File: src/rtl/result_compactor.sv
// Result compactor: folds kernel output stream words down to OUT_W bits and
// either forwards every folded beat (MODE 0) or emits one signature per run (MODE 1).
module result_compactor #(
  parameter int NUM_CH = 1,
  parameter int DATA_W = 32,
  parameter int OUT_W  = 4,
  parameter int MODE   = 0,
  parameter int CNT_W  = 16
) (
  input  logic                     ap_clk,
  input  logic                     ap_rst_n,
  input  logic                     ap_start,
  input  logic                     ap_done,
  input  logic [NUM_CH*DATA_W-1:0] in_data,
  input  logic [NUM_CH-1:0]        in_write,
  output logic [OUT_W-1:0]         data_out,
  output logic                     data_valid,
  output logic [CNT_W-1:0]         beat_cnt,
  output logic                     overflow
);

  localparam int SLICES = DATA_W / OUT_W;
  localparam bit SIG_MODE = (MODE != 0);

  typedef enum logic [1:0] {IDLE, RUN, DRAIN, EMIT} state_t;

  function automatic logic [OUT_W-1:0] fold_word(input logic [DATA_W-1:0] w);
    logic [OUT_W-1:0] acc;
    acc = '0;
    for (int i = 0; i < SLICES; i++) begin
      acc = acc ^ w[i*OUT_W +: OUT_W];
    end
    return acc;
  endfunction

  function automatic logic [OUT_W-1:0] rotl1(input logic [OUT_W-1:0] s);
    return {s[OUT_W-2:0], s[OUT_W-1]};
  endfunction

  function automatic logic [CNT_W-1:0] sat_inc(input logic [CNT_W-1:0] c);
    return (&c) ? c : c + CNT_W'(1);
  endfunction

  state_t             state_q, state_d;
  logic               start_q;
  logic               start_rise;
  logic               run_start;
  logic               gate;
  logic [NUM_CH-1:0]  wr_p0;
  logic [OUT_W-1:0]   fold_p0;
  logic               vld_p0;
  logic [OUT_W-1:0]   fold_p1;
  logic               vld_p1;
  logic [OUT_W-1:0]   sig;

  assign start_rise = ap_start & ~start_q;
  // In signature mode a start edge only counts while the FSM is waiting for one.
  assign run_start  = SIG_MODE ? (start_rise && state_q == IDLE) : start_rise;
  assign gate       = SIG_MODE ? (state_q == RUN) : 1'b1;

  always_comb begin
    wr_p0   = in_write & {NUM_CH{gate}};
    fold_p0 = '0;
    for (int c = 0; c < NUM_CH; c++) begin
      if (wr_p0[c]) fold_p0 = fold_p0 ^ fold_word(in_data[c*DATA_W +: DATA_W]);
    end
    vld_p0 = |wr_p0;
  end

  always_comb begin
    state_d = state_q;
    case (state_q)
      IDLE:    if (start_rise) state_d = RUN;
      RUN:     if (ap_done)    state_d = DRAIN;
      DRAIN:   state_d = EMIT;
      EMIT:    state_d = IDLE;
      default: state_d = IDLE;
    endcase
  end

  always_ff @(posedge ap_clk or negedge ap_rst_n) begin
    if (!ap_rst_n) begin
      state_q <= IDLE;
      start_q <= 1'b0;
    end else begin
      state_q <= SIG_MODE ? state_d : IDLE;
      start_q <= ap_start;
    end
  end

  // ---- stage p0 -> p1: folded beat ----
  always_ff @(posedge ap_clk or negedge ap_rst_n) begin
    if (!ap_rst_n) begin
      fold_p1 <= '0;
      vld_p1  <= 1'b0;
    end else begin
      fold_p1 <= fold_p0;
      vld_p1  <= vld_p0;
    end
  end

  always_ff @(posedge ap_clk or negedge ap_rst_n) begin
    if (!ap_rst_n) begin
      beat_cnt <= '0;
      overflow <= 1'b0;
    end else if (run_start) begin
      beat_cnt <= '0;
      overflow <= 1'b0;
    end else if (vld_p1) begin
      beat_cnt <= sat_inc(beat_cnt);
      if (&beat_cnt) overflow <= 1'b1;
    end
  end

  // The DRAIN cycle absorbs a beat written together with ap_done.
  always_ff @(posedge ap_clk or negedge ap_rst_n) begin
    if (!ap_rst_n) begin
      sig <= '0;
    end else if (run_start) begin
      sig <= '0;
    end else if (vld_p1 && (state_q == RUN || state_q == DRAIN)) begin
      sig <= rotl1(sig) ^ fold_p1;
    end
  end

  // ---- stage p1 -> p2: output register ----
  always_ff @(posedge ap_clk or negedge ap_rst_n) begin
    if (!ap_rst_n) begin
      data_out   <= '0;
      data_valid <= 1'b0;
    end else if (SIG_MODE) begin
      data_out   <= (state_q == EMIT) ? sig : '0;
      data_valid <= (state_q == EMIT);
    end else begin
      data_out   <= fold_p1;
      data_valid <= vld_p1;
    end
  end

endmodule

File: config.mk
export PLATFORM = ihp-sg13g2
export DESIGN_NAME = result_compactor
export DESIGN_NICKNAME = d
export VERILOG_FILES = /design/src/rtl/result_compactor.sv
export SDC_FILE = /design/constraint.sdc
export NUM_CORES = 1
export LEC_CHECK = 0
export ABC_CLOCK_PERIOD_IN_PS = 1750
export BUFFER_PORTS_ARGS = -buffer_cell sg13g2_buf_2
export CAP_MARGIN = 40
export CORE_MARGIN = 24
export CORE_UTILIZATION = 53
export CTS_CLUSTER_DIAMETER = 60
export CTS_CLUSTER_SIZE = 7
export DETAILED_ROUTE_END_ITERATION = 10
export PLACE_DENSITY_LB_ADDON = 0.1
export SYNTH_ARGS = -nofsm -noshare
export SYNTH_HDL_FRONTEND = slang
export SYNTH_SLANG_ARGS = --single-unit
export TNS_END_PERCENT = 5
File: constraint.sdc
create_clock -name ap_clk -period 1.75 [get_ports ap_clk]
set_input_delay 0.175 -clock ap_clk [delete_from_list [all_inputs] [get_ports ap_clk]]
set_output_delay 0.175 -clock ap_clk [all_outputs]
set_load 0.005 [all_outputs]
==> flow_summary.rst <==
.. list-table::
   :header-rows: 1

   * - Metric
     - Value
   * - Run status
     - completed
   * - Share of total power in sequential cells
     - 74.0%
   * - Transition time at the pin with the least slew margin
     - roughly 0.35 ns
   * - Clock net sink count
     - 28
   * - Number of hold violations in the final report
     - 0
   * - Detail Route Metal3 WL
     - 2.28 mm
   * - Area inside the core boundary
     - 4410 µm²
   * - RSZ-0062 raised after global routing
     - no
   * - Pre-CTS worst setup slack
     - 0.497 ns
   * - DRC violations left
     - 0
   * - Port Buf Inserts
     - 57
   * - Total power of the final layout
     - roughly 1.3 mW
   * - Pins over their fanout limit
     - 0
   * - Number of filler instances in the final layout
     - 213
   * - Clock skew after layout
     - 0.00988 ns
   * - Number of violations reported at the end of detailed-routing iteration 0
     - roughly 100
   * - Combinational fraction of design power
     - 12.0%
   * - First-pass GRT wire length
     - 8.11 mm
   * - TAP cells
     - 0
   * - Layout cell share with drive strength beyond 1
     - 33.0%
   * - Final Slew Violations
     - 0
   * - Count of pins on the block boundary
     - 59
   * - Portion of the post-synthesis area used by sequential elements
     - 54.5%
   * - CTS buffer count
     - 5
   * - Die height
     - 117 µm
   * - Total Wirelength
     - approximately 5.5 mm
   * - Number of distinct standard cells referenced by the synthesized netlist
     - 21
   * - Arrival time worst endpoint
     - between 1 and 1.5 ns
   * - Number of buffers added to fix hold violations after cts
     - 0
   * - Most frequent standard cell in the layout excluding fill and tap cells
     - buf_2
   * - Reg-to-reg setup timing slack
     - 0.42 ns
   * - Critical Path RT
     - 1.82 ns
   * - Number of detailed-route iterations in the first pass
     - 4
   * - Worst Setup End Kind
     - register
   * - Post-route cell area
     - slightly above 3000 µm²
   * - Final core utilization
     - 70.3%
   * - Critical path peak fanout
     - 6
   * - Remaining number of nets flagged by the antenna check after routing
     - 0
   * - Sw Ratio
     - 16.2%
   * - Beginning of the worst register-to-register path
     - beat_cnt[7]
   * - Worst reg2reg endpoint
     - beat_cnt[0]
   * - Min-delay worst type
     - input port to register
   * - Starting utilization of the core area
     - 57.0%
   * - Crit path setup slack, layout
     - around 0.42 ns
   * - Beginning of the worst hold path
     - ap_start
   * - Maximum capacitance violations
     - 0
   * - Final GP Congestion
     - 0.587
   * - Achievable Freq
     - 754 MHz
   * - Post-synthesis instance area
     - 2510 µm²
   * - Number of H-tree levels
     - 2
   * - Total congestion overflow
     - 0
   * - Instance count of the mapped netlist
     - between 100 and 150
   * - Switching power
     - 207 µW
   * - FP Rows
     - 17
   * - Critical Path Source Type
     - register
   * - Worst slack on hold paths
     - 0.0748 ns
   * - Die area
     - 13700 µm²
   * - Total leakage power
     - 99.4 nW
   * - Count of synthesis-stage warnings from yosys
     - 1
   * - Post-synthesis area per instance
     - approximately 19 µm²
   * - Average routed wire per standard cell
     - 27.7 µm
   * - Clock Path Buffers
     - 2
   * - Initial antenna violation count
     - 0
   * - Min-Delay Endpoint
     - start_q
   * - Via count
     - 1159
   * - Total of flip-flops plus latches after synthesis
     - 28
   * - Clock power share
     - 14.1%
   * - Pwr Density
     - 413 nW/µm²
   * - Cell count of the worst reg-to-reg path
     - 4
   * - Post-route minimum period
     - approximately 1.3 ns
   * - Placed Area
     - slightly above 3000 µm²
   * - Cell Int Power
     - 1.07 mW
   * - Chip width
     - 117 µm
   * - Clock Root Buffer
     - buf_2
   * - TritonCTS clock tree
     - built
   * - Post-CTS setup-driven buffer insertion count
     - 0
   * - Period utilisation layout
     - 75.8%
   * - DR WL Metal4
     - slightly below 60 µm
   * - Clk pin slew, worst setup/hold paths
     - 0.07 ns
   * - Layout area overhead
     - 23.3%
   * - HPWL after DPL
     - 4.57 mm
   * - Largest net degree at the start of global routing
     - 9
   * - Clock insertion delay at the later pin of the skew report
     - around 0.21 ns
   * - Relative slew slack
     - 86.1%
   * - GRT Total Usage
     - 5.50%
   * - Via density
     - 5.88
   * - Count of cells resized by post-cts repair
     - 0
   * - Diodes inserted
     - 0
   * - Syn Nets
     - 169
   * - Most frequent cells in the layout
     - buf_2 (63), dfrbpq_1 (28), xnor2_1 (24)
   * - Worst hold path stage count
     - 1
   * - CP startpoint
     - beat_cnt[7]
   * - Setup tns final
     - 0 ns
   * - Maximum vdd drop
     - 3350 µV
   * - Critical path type
     - register to register
   * - Number of nets in the layout
     - 236
   * - Number of placed instances, taps included
     - 192
   * - Final number of setup-violating endpoints
     - 0
   * - Length of routed wiring on Metal2
     - 3.13 mm
   * - Count of non-filler cells in the finished layout
     - 197
   * - Number of global-route vias before repair
     - 1141
metal layers:
metal | up-vias | share of wire [%] | global-route usage, %
Metal3 | 17 | 42 | 7.95
Metal1 | 616 | - | -
Metal5 | - | 0 | 0
Metal2 | 526 | 57 | 14.9
Metal4 | 0 | 1.1 | 0
how the worst max path moves through the flow:
stage                  endpoint  slack [ns]  cells after the start
finish              beat_cnt[0]        0.42                      4
detailed placement  beat_cnt[0]        0.50                      4
CTS                 beat_cnt[0]        0.45                      4
floorplan           beat_cnt[0]        0.72                      4
global placement    beat_cnt[4]        0.56                      4
global route        beat_cnt[0]        0.32                      4
area by class of cell:
| type | instances | area (µm²) | area share, % |
|---|---|---|---|
| clock buffers | 5 | 45.4 | 1.46 |
| inverters | 1 | 5.44 | 0.176 |
| multi-input cells | 103 | 1140 | 36.7 |
| flip-flops and latches | 28 | 1370 | 44.2 |
| repair buffers | 60 | 541 | 17.4 |
power groups by stage:
stage          combinational (mW)  clock [mW]  sequential (mW)
3_5_place_dp                0.155           0            0.965
2_1_floorplan              0.0733           0            0.962
5_1_grt                     0.168       0.214            0.946
6_report                    0.153       0.180            0.946
3_3_place_gp                0.145           0            0.963
4_1_cts                     0.155       0.183            0.946
cells in the mapped netlist:
cell,number,area (µm²)
a21oi_1,14,127
a221oi_1,2,29.0
and2_1,11,99.8
and3_1,1,12.7
and4_1,3,43.5
dfrbpq_1,28,1370
inv_1,1,5.44
mux2_1,1,18.1
nand2_1,3,21.8
nand3_1,2,18.1
nand3b_1,2,25.4
nand4_1,5,54.4
nor2_1,8,58.1
nor2b_1,4,36.3
nor3_1,5,45.4
nor3_2,1,16.3
nor4_1,1,10.9
o21ai_1,11,99.8
or3_2,1,14.5
xnor2_1,24,348
xor2_1,4,58.1
worst max-delay path: stages, from the launching register on:
cell	delay, ns
dfrbpq_1	0.27
nand4_1	0.25
nor3_2	0.20
nand4_1	0.32
a21oi_1	0.15
flip-flops by register name, indices dropped and copies added, names as in the netlist:
register    cells
vld_p1          1
beat_cnt       16
data_valid      1
start_q         1
data_out        4
fold_p1         4
overflow        1
cells by family after synthesis:
logic type	synth area share (%)
and+or+nand+nor	18.2
xor gates and xnor gates	16.2
DFF	54.5
AOI/OAI and AO/OA	10.2
muxes	0.722
buffers and inverters	0.216
Power figures use the tool's default switching activity.
